`config.mk`:
```
export PLATFORM = ihp-sg13g2
export DESIGN_NAME = if_stage_flat
export DESIGN_NICKNAME = d
export VERILOG_FILES = /design/src/rtl/if_stage_if.sv /design/src/rtl/if_stage.sv /design/src/flat_wrapper.sv
export SDC_FILE = /design/constraint.sdc
export NUM_CORES = 1
export LEC_CHECK = 0
export ABC_CLOCK_PERIOD_IN_PS = 5900
export BUFFER_PORTS_ARGS = -buffer_cell sg13g2_buf_2
export CAP_MARGIN = 20
export CORE_AREA = 24 24 231 234
export CTS_CLUSTER_SIZE = 6
export DETAILED_ROUTE_END_ITERATION = 8
export DIE_AREA = 0 0 255 258
export HOLD_SLACK_MARGIN = 0.12
export PLACE_DENSITY = 0.53
export RECOVER_POWER = 100
export REMOVE_ABC_BUFFERS = 1
export SYNTH_ARGS = -nofsm -noshare
export SYNTH_HDL_FRONTEND = slang
export SYNTH_SLANG_ARGS = --single-unit
```
`constraint.sdc`:
```
create_clock -name CLK -period 5.9 [get_ports CLK]
set_clock_uncertainty 0.05 [all_clocks]
set_input_delay 0.295 -clock CLK [delete_from_list [all_inputs] [get_ports CLK]]
set_output_delay 0.295 -clock CLK [all_outputs]
set_load 0.05 [all_outputs]
```
`src/rtl/if_stage_if.sv`:
```
// rtl/if_stage_if.sv - fetch-stage bus: imem read port, downstream control, IF/ID outputs
interface if_stage_if #(
    parameter int CNT_W = 16
);
    logic             stall;
    logic             redirect_valid;
    logic [31:0]      redirect_target;
    logic [31:0]      imem_addr;
    logic [31:0]      imem_data;
    logic [31:0]      ifid_pc;
    logic [31:0]      ifid_pc_plus1;
    logic [31:0]      ifid_inst;
    logic             ifid_valid;
    logic [CNT_W-1:0] fetch_count;

    modport master (
        input  stall, redirect_valid, redirect_target, imem_data,
        output imem_addr, ifid_pc, ifid_pc_plus1, ifid_inst, ifid_valid, fetch_count
    );

    modport slave (
        output stall, redirect_valid, redirect_target, imem_data,
        input  imem_addr, ifid_pc, ifid_pc_plus1, ifid_inst, ifid_valid, fetch_count
    );
endinterface

```
`src/rtl/if_stage.sv`:
```
// rtl/if_stage.sv - instruction fetch: PC, IF/ID register, redirect/stall, early j resolution
module if_stage #(
    parameter logic [31:0] RESET_PC   = 32'h0000_0000,
    parameter bit          EARLY_JUMP = 1'b1,
    parameter int          CNT_W      = 16
) (
    input  logic         CLK,
    input  logic         Reset,
    if_stage_if.master   bus
);
    logic [31:0]      pc_q, pc_d;
    logic [31:0]      ifid_pc_q, ifid_pc_d;
    logic [31:0]      ifid_pc_plus1_q, ifid_pc_plus1_d;
    logic [31:0]      ifid_inst_q, ifid_inst_d;
    logic             ifid_valid_q, ifid_valid_d;
    logic [CNT_W-1:0] fetch_count_q, fetch_count_d;

    logic [31:0] pc_plus1;
    logic [31:0] jump_target;
    logic        is_j;

    assign pc_plus1    = pc_q + 32'd1;
    assign jump_target = {pc_plus1[31:26], bus.imem_data[25:0]};
    assign is_j        = EARLY_JUMP && (bus.imem_data[31:26] == 6'b000010);

    always_comb begin
        pc_d            = pc_q;
        ifid_pc_d       = ifid_pc_q;
        ifid_pc_plus1_d = ifid_pc_plus1_q;
        ifid_inst_d     = ifid_inst_q;
        ifid_valid_d    = ifid_valid_q;
        fetch_count_d   = fetch_count_q;
        if (bus.redirect_valid) begin
            // wrong-path instruction is dropped; IF/ID becomes a bubble
            pc_d         = bus.redirect_target;
            ifid_valid_d = 1'b0;
            ifid_inst_d  = 32'h0;
        end else if (!bus.stall) begin
            ifid_pc_d       = pc_q;
            ifid_pc_plus1_d = pc_plus1;
            ifid_inst_d     = bus.imem_data;
            ifid_valid_d    = 1'b1;
            fetch_count_d   = fetch_count_q + 1'b1;
            pc_d            = is_j ? jump_target : pc_plus1;
        end
    end

    always_ff @(posedge CLK or posedge Reset) begin
        if (Reset) begin
            pc_q            <= RESET_PC;
            ifid_pc_q       <= 32'h0;
            ifid_pc_plus1_q <= 32'h0;
            ifid_inst_q     <= 32'h0;
            ifid_valid_q    <= 1'b0;
            fetch_count_q   <= '0;
        end else begin
            pc_q            <= pc_d;
            ifid_pc_q       <= ifid_pc_d;
            ifid_pc_plus1_q <= ifid_pc_plus1_d;
            ifid_inst_q     <= ifid_inst_d;
            ifid_valid_q    <= ifid_valid_d;
            fetch_count_q   <= fetch_count_d;
        end
    end

    assign bus.imem_addr     = pc_q;
    assign bus.ifid_pc       = ifid_pc_q;
    assign bus.ifid_pc_plus1 = ifid_pc_plus1_q;
    assign bus.ifid_inst     = ifid_inst_q;
    assign bus.ifid_valid    = ifid_valid_q;
    assign bus.fetch_count   = fetch_count_q;
endmodule

```
`src/flat_wrapper.sv`:
```
// flat-port wrapper written by rule: the top's interface ports become plain ports
module if_stage_flat 
#(
    parameter logic [31:0] RESET_PC   = 32'h0000_0000,
    parameter bit          EARLY_JUMP = 1'b1,
    parameter int          CNT_W      = 16
)
  (CLK, Reset, bus_stall, bus_redirect_valid, bus_redirect_target, bus_imem_data, bus_imem_addr, bus_ifid_pc, bus_ifid_pc_plus1, bus_ifid_inst, bus_ifid_valid, bus_fetch_count);
  if_stage_if #(.CNT_W(CNT_W)) bus_i ();
  input  logic CLK;
  input  logic Reset;
  input wire logic [$bits(bus_i.stall)-1:0] bus_stall;
  input wire logic [$bits(bus_i.redirect_valid)-1:0] bus_redirect_valid;
  input wire logic [$bits(bus_i.redirect_target)-1:0] bus_redirect_target;
  input wire logic [$bits(bus_i.imem_data)-1:0] bus_imem_data;
  output wire logic [$bits(bus_i.imem_addr)-1:0] bus_imem_addr;
  output wire logic [$bits(bus_i.ifid_pc)-1:0] bus_ifid_pc;
  output wire logic [$bits(bus_i.ifid_pc_plus1)-1:0] bus_ifid_pc_plus1;
  output wire logic [$bits(bus_i.ifid_inst)-1:0] bus_ifid_inst;
  output wire logic [$bits(bus_i.ifid_valid)-1:0] bus_ifid_valid;
  output wire logic [$bits(bus_i.fetch_count)-1:0] bus_fetch_count;
  assign bus_i.stall = bus_stall;
  assign bus_i.redirect_valid = bus_redirect_valid;
  assign bus_i.redirect_target = bus_redirect_target;
  assign bus_i.imem_data = bus_imem_data;
  assign bus_imem_addr = bus_i.imem_addr;
  assign bus_ifid_pc = bus_i.ifid_pc;
  assign bus_ifid_pc_plus1 = bus_i.ifid_pc_plus1;
  assign bus_ifid_inst = bus_i.ifid_inst;
  assign bus_ifid_valid = bus_i.ifid_valid;
  assign bus_fetch_count = bus_i.fetch_count;
  if_stage #(.RESET_PC(RESET_PC), .EARLY_JUMP(EARLY_JUMP), .CNT_W(CNT_W)) u_core (.CLK(CLK), .Reset(Reset), .bus(bus_i));
endmodule
```
Yosys cells after proc, flatten, opt, wreduce, memory -nomap -nowiden
Index checks and enable logic that the tools add are counted.
W data, S select, Z words.
{"block": "word_totals", "inputBits": 68, "ff_bits": 145, "elab_cells": 20}
{"block": "classes", "n_mux": 7, "n_bitwise": 2, "reduce_logical": 1, "eq_ne": 2, "add_sub_neg": 2}
{"operator": "$mux W32", "n": 4}
{"operator": "$add A32 B1 Y32 const B", "n": 1}
{"operator": "$mux W26", "n": 1}
{"operator": "$add A16 B1 Y16 const B", "n": 1}
{"operator": "$eq A6 B2 Y1 const B", "n": 1}
{"operator": "$mux W1", "n": 2}
{"operator": "$ne A2 B1 Y1 const B", "n": 1}
{"operator": "$not A1 Y1", "n": 2}
{"operator": "$reduce_and A2 Y1", "n": 1}

Logic depth before layout (Yosys ltp)
Gate-level depths: netlist of the first run.
{"block": "logic_depth", "depth_word": 4, "depth_mapped": 8, "mapped_depth_nobuf": 5}

Worst setup path after synthesis of the first run
No wires, ideal clock.
{"block": "synth_path", "kind": "register to register", "startpoint": "register u_core.pc_q[2] (netlist: u_core.bus.imem_addr[2])", "endpoint": "register u_core.pc_q[20] (netlist: u_core.bus.imem_addr[20])", "arrival_ns": 1.355, "t_required_ns": 5.717, "path_slack_ns": 4.362, "period_less_slack_ns": 1.538, "stages_incl_launch_ff": 9, "setup_time_ns": 0.133, "cell_sequence": "dfrbpq_1 buf_4 and4_1 buf_8 and4_1 buf_2 nand4_1 xor2_1 o21ai_1"}
{"block": "synth_via", "elab_chain_cells": 4}
{"element": "start, declared", "line": "if_stage.sv:11", "rtl": "logic [31:0] pc_q, pc_d;"}
{"element": "start signal, assigned", "line": "if_stage.sv:57", "rtl": "pc_q <= pc_d;"}
{"element": "$add A32 B1 Y32", "line": "if_stage.sv:22", "rtl": "assign pc_plus1 = pc_q + 32'd1;"}
{"element": "$mux W26", "line": "if_stage.sv:44", "rtl": "pc_d = is_j ? jump_target : pc_plus1;"}
{"element": "$mux W32", "line": "if_stage.sv:38", "rtl": "end else if (!bus.stall) begin"}
{"element": "$mux W32", "line": "if_stage.sv:33", "rtl": "if (bus.redirect_valid) begin"}
No other way between the ends. The select of a mux whose other input is x is not followed.
A chain may end at the register's enable or synchronous reset.

Worst setup path after layout of the first run
{"block": "layout_path", "startpoint": "input bus_stall", "endpoint": "register u_core.fetch_count_q[14] (netlist: u_core.bus.fetch_count[14])"}
{"block": "layout_via", "elab_chain_cells": 2}
{"element": "start, declared", "line": "flat_wrapper.sv:12", "rtl": "input wire logic [$bits(bus_i.stall)-1:0] bus_stall;"}
{"element": "$not A1 Y1 (no line)"}
{"element": "$reduce_and A2 Y1 (no line)"}
{"element": "end signal, assigned", "line": "if_stage.sv:62", "rtl": "fetch_count_q <= fetch_count_d;"}
{"element": "end, declared", "line": "if_stage.sv:16", "rtl": "logic [CNT_W-1:0] fetch_count_q, fetch_count_d;"}
No other way between the ends.

==> results of run 1 <==
-- power by group through the flow --
stage	Sequential (uW)	Clock (uW)	Combinational [uW]
after detailed placement	1560	0	510
final	1550	1170	497
after global placement	1560	0	508
after CTS	1550	1190	533
after floorplan	1760	0	115
after global routing	1560	1240	534
-- logic make-up (layout without fill, tap and decap cells) --
kind of cell | count (synthesis) | after routing | synth area share, %
and+or+nand+nor | 265 | 265 | 18.0
DFF | 145 | 145 | 56.1
xor gates and xnor gates | 47 | 47 | 5.38
muxes | 28 | 28 | 4.01
AOI/OAI and AO/OA | 153 | 153 | 11.5
buffers and inverters | 79 | 434 | 5.08
-- cell type report --
class / instances / share of cell area, %
Clock buffer: 49 / 8.92
Clock inverter: 15 / 0.484
Inverter: 15 / 0.484
Multi-Input combinational cell: 493 / 29.1
Sequential cell: 145 / 42.1
Timing Repair Buffer: 355 / 18.9
-- stage by stage --
| stage | cell area [sq um] | util [%] | total power, uW |
|---|---|---|---|
| 2_1_floorplan | 12100 | - | 1870 |
| 3_3_place_gp | 14700 | 34.8 | 2070 |
| 3_5_place_dp | 14700 | 34.8 | 2070 |
| 4_1_cts | 17100 | 40.6 | 3270 |
| 5_1_grt | 16900 | 39.9 | 3330 |
| 6_report | 16900 | 39.9 | 3210 |
-- state kept, by name (all words and copies together) (netlist names) --
| register | count |
|---|---|
| u_core.bus.ifid_valid | 1 |
| u_core.bus.fetch_count | 16 |
| u_core.bus.imem_addr | 32 |
| u_core.bus.ifid_pc_plus1 | 32 |
| u_core.bus.ifid_pc | 32 |
| u_core.bus.ifid_inst | 32 |
-- layer usage --
metal / wire length [microns] / vias up
Metal2: 17700 / 2901
Metal5: 1 / -
Metal4: 209 / 2
Metal1: - / 3265
Metal3: 17300 / 46
-- tightest hold or removal path: stages --
cell and delay [ps]:
buf_2 60, nand2b_1 80, o21ai_1 50, o21ai_1 40
-- layout by cell type, fill, tap and decap left out, types with 26 or more instances in the layout --
master,count
buf_1,236
dfrbpq_1,145
nand2_1,140
o21ai_1,97
buf_2,65
dlygate4sd3_1,54
a21oi_1,39
buf_8,33
inv_1,30
mux2_1,28
xnor2_1,26
-- worst max path at each step --
stage	startpoint	endpoint	depth (start not counted)
after global placement	bus_stall	u_core.bus.fetch_count[10]	8
after CTS	u_core.bus.imem_addr[10]	u_core.bus.ifid_pc_plus1[27]	6
after detailed placement	bus_stall	u_core.bus.fetch_count[10]	8
after global routing	bus_stall	u_core.bus.fetch_count[14]	8
after floorplan	Reset	u_core.bus.fetch_count[0]	1
final	bus_stall	u_core.bus.fetch_count[14]	8
-- what timing repair did --
action | 4_1_cts | 5_1_grt
endpoints found under the hold margin | 54 | 1
gates resized for setup | 0 | 0
hold buffers | 53 | 1
==> results.yml, run 1 <==
status:
  status: "complete, but fails checks"
  failed_checks: "max-fanout violations"
worst_setup_path:
  end_kind: "flop"
  critical_path.slowest_cell: "nor2_1"
  regToRegSetupSlack_ps: 4260
  reg2reg_to: "u_core.bus.ifid_pc_plus1[27]"
  cp_cell_sequence: "buf_1 > buf_1 > buf_1 > nor2_1 > nand4_1 > nor3_1 > nand4_1 > xnor2_1"
  path_class: "in -> reg"
  critPathTopFamily: "simple AND/OR/NAND/NOR gates"
  crit_path_max_fanout: 8
  worstSetupStartpointType: "input pin"
  cp_num_buf_inv: 3
  slowest_delay_ps: 490
  required_ps: 6100
  arrival_ps: 2260
  reg2reg_depth: 6
  r2r_start: "u_core.bus.imem_addr[10]"
  critPathMostFrequentCell: "buf_1"
timing:
  setup_tns_ps: 0
  finalHoldViolCount: 0
  max_freq_mhz: 484
  rsz0062_at_grt: "no"
  drv_fanout: 1
  setup_viol: 0
  worst_slew_margin_rel_pct: 75.4
  fin_crit_sh_pct: 35.0
  whs_ps: 141
  worst_slew_pin_slew_ps: 616
  drv_slew: 0
  setup_ws_ps: 3840
  post-route-min-period_ps: 2060
grt:
  grt.metal2_usage_pct: 16.1
  first_global_vias: 6753
  overflow: 0
  grt_max_degree: 17
  track_usage_pct: 7.06
  busiest_layer: "Metal2"
  grt_pass1_wl_mm: 51.7
  use_metal3_pct: 12.5
  metal4_usage_pct: 0
  antenna_found_initial: 0
yosys:
  yosysTopAreaCell: "dfrbpq_1"
  ys_seq_elements: 145
  synth_area_per_cell_sq_um: 17.7
  netlist_instances: 717
  synth_cell_types: 32
  synth_common_cells: "145 x dfrbpq_1, 140 x nand2_1, 97 x o21ai_1"
  yosysTopAreaCellShare_pct: 56.1
  synth-seq-area-share_pct: 56.1
  synth-warning-count: 1
  synth_area_leaders: "dfrbpq_1 56%, nand2_1 8.0%, o21ai_1 6.9%"
  synth_ff_type: "dfrbpq_1"
  synth.most_common_cell: "dfrbpq_1"
  synth_area_sq_um: 12700
place:
  place_congestion: 0.556
  place_worst_setup_slack_ps: 3860
  dp_hpwl_mm: 27.6
  portBuffers: 212
  dp_cells: 954
cts:
  htreeDepth: 5
  clk_pin_slew_worst_paths_ps: 30
  root_buffer: "buf_8"
  numCtsBuffers: 49
  cts_max_path_buffers: 3
  cts_tree: "built"
  cts_setup_buffers: 0
  cts.sinks: 145
  clk_latency_ps: 370
die:
  core_area_sq_um: 42200
  fp.dieW_microns: 255
  start_util_pct: 30.0
  die_area_sq_um: 65800
  n_tap_cell: 0
  rows: 54
  ioPinCount: 213
  fp.dieH_microns: 258
cells_and_area:
  final_cells: 1072
  layout-drive-gt1-share_pct: 10.7
  register_area_sq_um: 7100
  nets: 1127
  multi_input_area_sq_um: 4910
  antennaDiodeCount: 0
  fillers: 2688
  area_delta_synth_final_pct: 33.1
pwr:
  internal_power_uw: 2430
  power_density_nw_per_um2: 191
  switching_share_pct: 24.3
  pwr-share-clk_pct: 36.5
  ir_worst_vdd_mv: 2.47
  p_leak_uw: 1.68
  power_frac_comb_pct: 15.4
  p_seq_share_pct: 48.1
  power.net_switching_uw: 782
routing:
  ant_nets: 0
  dr.pass1.iters: 4
  num_vias: 6214
  first_iter_violations: 234
  via_per_inst: 5.80
  wire_per_inst_microns: 32.8
  drcViolationCount: 0
  routed_wl_mm: 35.2
min_path:
  min_to: "u_core.bus.imem_addr[24]"
  hp-class: "in -> reg"
  min_from: "bus_redirect_target[24]"
  min_path_cells: 4
job:
  max_cap_viol_count: 0
No activity file was read; power rests on OpenSTA's default activity.
==> run 2: changes to the inputs <==
--- a/config.mk
+++ b/config.mk
@@ -5,15 +5,16 @@
 export SDC_FILE = /design/constraint.sdc
 export NUM_CORES = 1
 export LEC_CHECK = 0
-export ABC_CLOCK_PERIOD_IN_PS = 5900
+export ABC_AREA = 1
+export ABC_CLOCK_PERIOD_IN_PS = 2100
 export BUFFER_PORTS_ARGS = -buffer_cell sg13g2_buf_2
 export CAP_MARGIN = 20
-export CORE_AREA = 24 24 231 234
+export CORE_AREA = 24 24 223 226
 export CTS_CLUSTER_SIZE = 6
 export DETAILED_ROUTE_END_ITERATION = 8
-export DIE_AREA = 0 0 255 258
+export DIE_AREA = 0 0 247 250
 export HOLD_SLACK_MARGIN = 0.12
-export PLACE_DENSITY = 0.53
+export PLACE_DENSITY = 0.54
 export RECOVER_POWER = 100
 export REMOVE_ABC_BUFFERS = 1
 export SYNTH_ARGS = -nofsm -noshare
==> constraint.sdc (replaced) <==
create_clock -name CLK -period 2.1 [get_ports CLK]
set_clock_uncertainty 0.05 [all_clocks]
set_input_delay 0.105 -clock CLK [delete_from_list [all_inputs] [get_ports CLK]]
set_output_delay 0.105 -clock CLK [all_outputs]
set_load 0.05 [all_outputs]
==> run 2 against run 1 <==
Compared with the run above:
- the flow finishes with violations (max-fanout violations, negative setup slack)
- power rose to 2.8 times the previous value
- combinational power rose to 2.9 times the previous value
- first-iteration DRC count rose by 11%
- critical path depth rose by 10
- sequential cell count did not move
- synthesized cell count fell by 6.8%
- highest routed layer is now Metal4
- largest power group unchanged
- setup slack got worse by 3900 ps
- synthesized area fell by 7.4%
- hold slack improved by 87 ps
- via count fell by 3.9%
- register-to-register slack got worse by 4300 ps
- sequential power rose to 2.8 times the previous value
==> results.yml, run 2 <==
timing:
  fin_crit_sh_pct: 102
  setup_ws_ps: -31.9
  worst_slew_pin_slew_ps: 286
  rsz0062_at_grt: "yes"
  finalHoldViolCount: 0
  max_freq_mhz: 469
  drv_fanout: 1
  post-route-min-period_ps: 2130
  worst_slew_margin_rel_pct: 88.6
  setup_viol: 12
  drv_slew: 0
worst_setup_path:
  critPathMostFrequentCell: "nor3_2"
  worstSetupStartpointType: "flop"
  slowest_delay_ps: 190
  cp_cell_sequence: "nand2_2 > nor3_2 > nand4_1 > buf_4 > nor3_2 > nand4_1 > buf_2 > nor3_2 > nand4_1 > buf_2 > nor3_2 > buf_1 > buf_2 > nand3_1 > buf_1 > xnor2_1 > a21oi_1 > nand2b_1"
  critical_path.slowest_cell: "dfrbpq_2"
  required_ps: 2300
  arrival_ps: 2330
  path_class: "reg -> reg"
  crit_path_max_fanout: 2
  end_kind: "flop"
cells_and_area:
  multi_input_area_sq_um: 3970
  fillers: 2410
  final_cells: 1112
  register_area_sq_um: 7110
  nets: 1167
  area_delta_synth_final_pct: 44.6
  layout-drive-gt1-share_pct: 15.0
  post-route-util_pct: 43.5
  design_area_sq_um: 17000
  antennaDiodeCount: 0
  mostFrequentLayoutCell: "buf_1"
  final_cell_mix: "248 x buf_1, 143 x dfrbpq_1, 98 x nand2_1"
yosys:
  netlist_instances: 668
  synth_mux_area_share_pct: 3.73
  synth_common_cells: "145 x dfrbpq_1, 102 x nand2_1, 74 x inv_1"
  synth-warning-count: 1
  synth_xor_area_share_pct: 3.59
  ys_seq_elements: 145
  synth-seq-area-share_pct: 60.5
  yosysTopAreaCellShare_pct: 60.5
  synth_ff_type: "dfrbpq_1"
  synth_comb_area_leader: "simple AND/OR/NAND/NOR gates"
  synth-compound-area-share_pct: 11.6
  synth_area_sq_um: 11700
  yosysTopAreaCell: "dfrbpq_1"
  synth_area_per_cell_sq_um: 17.6
  synth.most_common_cell: "dfrbpq_1"
  synth_area_leaders: "dfrbpq_1 61%, nand2_1 6.3%, o21ai_1 5.5%"
  yosys.area_share.simple_pct: 14.6
  synth_cell_types: 23
die:
  start_util_pct: 30.0
  rows: 52
  n_tap_cell: 0
  fp.dieW_microns: 247
  ioPinCount: 213
  die_area_sq_um: 61800
  core_area_sq_um: 39100
  fp.dieH_microns: 250
grt:
  track_usage_pct: 7.12
  antenna_found_initial: 0
  overflow: 0
  grt_pass1_wl_mm: 49.4
  first_global_vias: 6716
  grt_max_degree: 17
cts:
  cts_tree: "built"
  cts.sinks: 145
  cts_max_path_buffers: 3
  clk_latency_ps: 370
  root_buffer: "buf_8"
  htreeDepth: 5
  clk_pin_slew_worst_paths_ps: 30
  numCtsBuffers: 49
routing:
  wire_per_inst_microns: 29.8
  ant_nets: 0
  drt-metal2-wl_mm: 16.7
  via_per_inst: 5.37
  first_iter_violations: 259
  drcViolationCount: 0
  routed_wl_mm: 33.1
  dr_wl_metal4_microns: 263
  dr.pass1.iters: 4
  metal3_wirelength_mm: 16.2
  num_vias: 5971
place:
  postPlaceCellArea_sq_um: 14200
  dp_hpwl_mm: 25.9
  place_worst_setup_slack_ps: -95.0
  portBuffers: 212
  place_congestion: 0.565
  dp_cells: 959
status:
  status: "complete, but fails checks"
  failed_checks: "max-fanout violations, negative setup slack"
job:
  max_cap_viol_count: 0
min_path:
  hp-class: "reg -> reg"
pwr:
  power_density_nw_per_um2: 532
  ir_worst_vdd_mv: 8.30
  p_leak_uw: 1.49
  finalPower_uw: 9040
==> run 2: cell types whose count changed after synthesis, moves of 11 or more <==
cell / delta
nand2b_1: -15
o21ai_1: -26
xor2_1: -14
inv_1: +59
buf_1: -13
nor2_1: +31
nand4_1: -18
nand2_1: -38
a21oi_1: +24
nand3_1: +12
buf_2: -11
==> run 2: worst max-delay path, delay by kind of cell, from the launching register on <==
family                    cells  cell delay (ps)
AOI/OAI and AO/OA             1               80
and+or+nand+nor              10              950
DFF                           1              190
buffers and inverters         6              630
xor gates and xnor gates      1              110
==> run 2: power breakdown <==
group          internal, uW  total (uW)  switching, uW
Sequential             4150        4310            158
Clock                  2280        3290           1010
Combinational           432        1440           1000
Total                  6860        9040           2170
==> run 2: layer usage <==
| metal | track usage [%] | share of wire [%] | vias up |
|---|---|---|---|
| Metal5 | 0 | 0 | - |
| Metal4 | 0 | 0.79 | 0 |
| Metal3 | 12.6 | 49 | 50 |
| Metal2 | 16.3 | 50 | 2733 |
| Metal1 | - | - | 3188 |
==> run 2: cell families (layout without fill, tap and decap cells) <==
group,count (synthesis),after routing
multiplexers,24,24
buffers and inverters,110,554
AO/OA/AOI/OAI,147,147
AND/OR/NAND/NOR,213,213
XOR/XNOR,29,29
flip-flops,145,145
==> run 2: area by class of cell <==
class	instances	share of cell area, %
Clock buffer	49	8.86
Multi-Input combinational cell	413	23.4
Clock inverter	15	0.481
Timing Repair Buffer	416	23.0
Sequential cell	145	41.9
Inverter	74	2.43
==> run 2: timing repair <==
item	in CTS	in global routing
gates resized for setup	5	20
endpoints found under the hold margin	73	0
hold buffers	73	0
setup endpoints to repair	19	34
pin swaps	3	4
setup buffers	12	11
==> run 2: worst paths after layout <==
| check | slack (ps) | cells past startpoint | start | to |
|---|---|---|---|---|
| setup / recovery | -30 | 18 | u_core.bus.imem_addr[1] | u_core.bus.imem_addr[23] |
| hold / removal | 230 | 1 | u_core.bus.fetch_count[15] | u_core.bus.fetch_count[15] |
| setup reg to reg | -30 | 18 | u_core.bus.imem_addr[1] | u_core.bus.imem_addr[23] |
| hold reg to reg | 230 | 1 | u_core.bus.fetch_count[15] | u_core.bus.fetch_count[15] |
| max in group asynchronous | 740 | 6 | Reset | u_core.bus.ifid_pc[1] |
| min in group asynchronous | 450 | 3 | Reset | u_core.bus.ifid_inst[19] |
==> run 2: through the flow <==
step	TNS [ps]	hold slack, ps
floorplan	-331130	167
global route	-5220	227
finish	-281	228
CTS	-451	227
global placement	-72.3	221
detailed placement	-598	230
==> run 3: changes to the inputs <==
--- a/config.mk
+++ b/config.mk
@@ -16,7 +16,6 @@
 export HOLD_SLACK_MARGIN = 0.12
 export PLACE_DENSITY = 0.54
 export RECOVER_POWER = 100
-export REMOVE_ABC_BUFFERS = 1
 export SYNTH_ARGS = -nofsm -noshare
 export SYNTH_HDL_FRONTEND = slang
 export SYNTH_SLANG_ARGS = --single-unit
==> run 3 against run 2 <==
Compared with the run above:
- the run still ends with max-fanout violations, negative setup slack unresolved
- hold slack got worse by 3.2 ps
- sequential cell count unchanged
- sequential share of layout area rose by 0.28 points
- die area did not move
- critical path type unchanged
- critical endpoint is now u_core.bus.imem_addr[30]
- largest cell class unchanged
==> results.yml, run 3 (same netlist as run 2, synthesis figures left out) <==
grt:
  overflow: 0
  track_usage_pct: 7.29
  first_global_vias: 6655
  antenna_found_initial: 0
  grt_max_degree: 17
  grt_pass1_wl_mm: 50.2
cells_and_area:
  mostFrequentLayoutCell: "buf_1"
  area_delta_synth_final_pct: 43.6
  fillers: 2400
  layout-drive-gt1-share_pct: 15.1
  register_area_sq_um: 7110
  antennaDiodeCount: 0
  final_cell_mix: "233 x buf_1, 143 x dfrbpq_1, 99 x nand2_1"
  nets: 1149
  multi_input_area_sq_um: 3980
  final_cells: 1094
worst_setup_path:
  arrival_ps: 2390
  worstSetupStartpointType: "flop"
  end_kind: "flop"
  required_ps: 2300
  path_class: "reg -> reg"
  crit_path_max_fanout: 5
  reg2reg_depth: 18
place:
  dp_hpwl_mm: 26.8
  portBuffers: 212
  dp_cells: 941
  place_congestion: 0.560
routing:
  first_iter_violations: 255
  drt-metal2-wl_mm: 16.8
  ant_nets: 0
  drcViolationCount: 0
  via_per_inst: 5.48
  dr_wl_metal4_microns: 496
  wire_per_inst_microns: 30.9
  num_vias: 5996
  dr.pass1.iters: 4
  metal3_wirelength_mm: 16.5
  routed_wl_mm: 33.8
timing:
  setup_ws_ps: -90.0
  fin_crit_sh_pct: 104
  drv_fanout: 1
  worst_slew_margin_rel_pct: 88.3
  post-route-min-period_ps: 2190
  rsz0062_at_grt: "yes"
  max_freq_mhz: 457
  worst_slew_pin_slew_ps: 293
  setup_viol: 19
  finalHoldViolCount: 0
  drv_slew: 0
  setup_tns_ps: -995
status:
  status: "complete, but fails checks"
  failed_checks: "max-fanout violations, negative setup slack"
cts:
  root_buffer: "buf_8"
  cts.sinks: 145
  clk_latency_ps: 380
  numCtsBuffers: 49
  htreeDepth: 5
  cts_tree: "built"
  clk_pin_slew_worst_paths_ps: 30
  cts_max_path_buffers: 3
die:
  core_area_sq_um: 39100
  fp.dieW_microns: 247
  ioPinCount: 213
  rows: 52
  n_tap_cell: 0
  die_area_sq_um: 61800
  start_util_pct: 30.0
  fp.dieH_microns: 250
yosys:
  synthesis.nets: 736
pwr:
  finalPower_uw: 9030
  p_leak_uw: 1.50
  power_density_nw_per_um2: 536
  ir_worst_vdd_mv: 8.26
min_path:
  min_path_cells: 1
  hp-class: "reg -> reg"
job:
  max_cap_viol_count: 0
run 3: cell types whose count changed in the layout (fill, tap and decap cells not counted), sizes merged:
| cell | previous run | this run |
|---|---|---|
| buf | 392 | 374 |
run 3: worst max-delay path: stages, from the launching register on:
cell and delay, ps:
dfrbpq_1 180, nand2_2 60, nor3_2 120, nand4_1 200, nor3_2 140, nand4_1 110
buf_2 120, nor3_2 80, nand4_1 110, buf_2 110, nor3_2 100, nand3_1 110
buf_4 110, nor3_2 110, buf_8 110, nand2_2 60, nand2_2 30, nand3_1 100
nand2_1 50
run 3: cell type report:
class                      instances  share of cell area (%)
clock buffer                      49                    8.92
clock inverter                    15                   0.484
inverter                          74                    2.41
multi-input combinational        413                    23.6
sequential                       145                    42.2
timing repair buffer             398                    22.4
run 3: path summary, 6_finish.rpt:
kind | start | end | slack [ps]
min in group asynchronous | Reset | u_core.bus.fetch_count[0] | 450
setup / recovery | u_core.bus.imem_addr[1] | u_core.bus.imem_addr[30] | -90
hold reg to reg | u_core.bus.fetch_count[15] | u_core.bus.fetch_count[15] | 230
setup reg to reg | u_core.bus.imem_addr[1] | u_core.bus.imem_addr[30] | -90
max in group asynchronous | Reset | u_core.bus.ifid_inst[29] | 800
hold / removal | u_core.bus.fetch_count[15] | u_core.bus.fetch_count[15] | 230
run 3: what timing repair did:
| item | 4_1_cts | 5_1_grt |
|---|---|---|
| pin swaps | 5 | 6 |
| setup endpoints to repair | 20 | 30 |
| endpoints found under the hold margin | 72 | 0 |
| gates resized for setup | 8 | 15 |
| setup buffers | 7 | 9 |
| hold buffers | 73 | 0 |
run 3: stage by stage:
| step | worst slack (ps) | instance area (sq um) | hold WS [ps] | utilization, % |
|---|---|---|---|---|
| finish | -90.0 | 16900 | 225 | 43.2 |
| CTS | -110 | 17000 | 218 | 43.5 |
| detailed placement | -226 | 14100 | 226 | 36.1 |
| global route | -325 | 16900 | 183 | 43.2 |
| global placement | -130 | 14100 | 224 | 36.1 |
| floorplan | -417 | 11700 | 166 | - |
run 3: metal layers:
layer	vias to the layer above	share of wire [%]	track usage (%)
Metal2	2791	50	16.8
Metal5	-	0	0
Metal3	63	49	12.8
Metal4	0	1.5	0
Metal1	3142	-	-
run 3: power by group:
group | internal [uW] | total [uW] | switching (uW)
sequential | 4150 | 4310 | 158
clock | 2280 | 3280 | 1000
combinational | 426 | 1430 | 1010
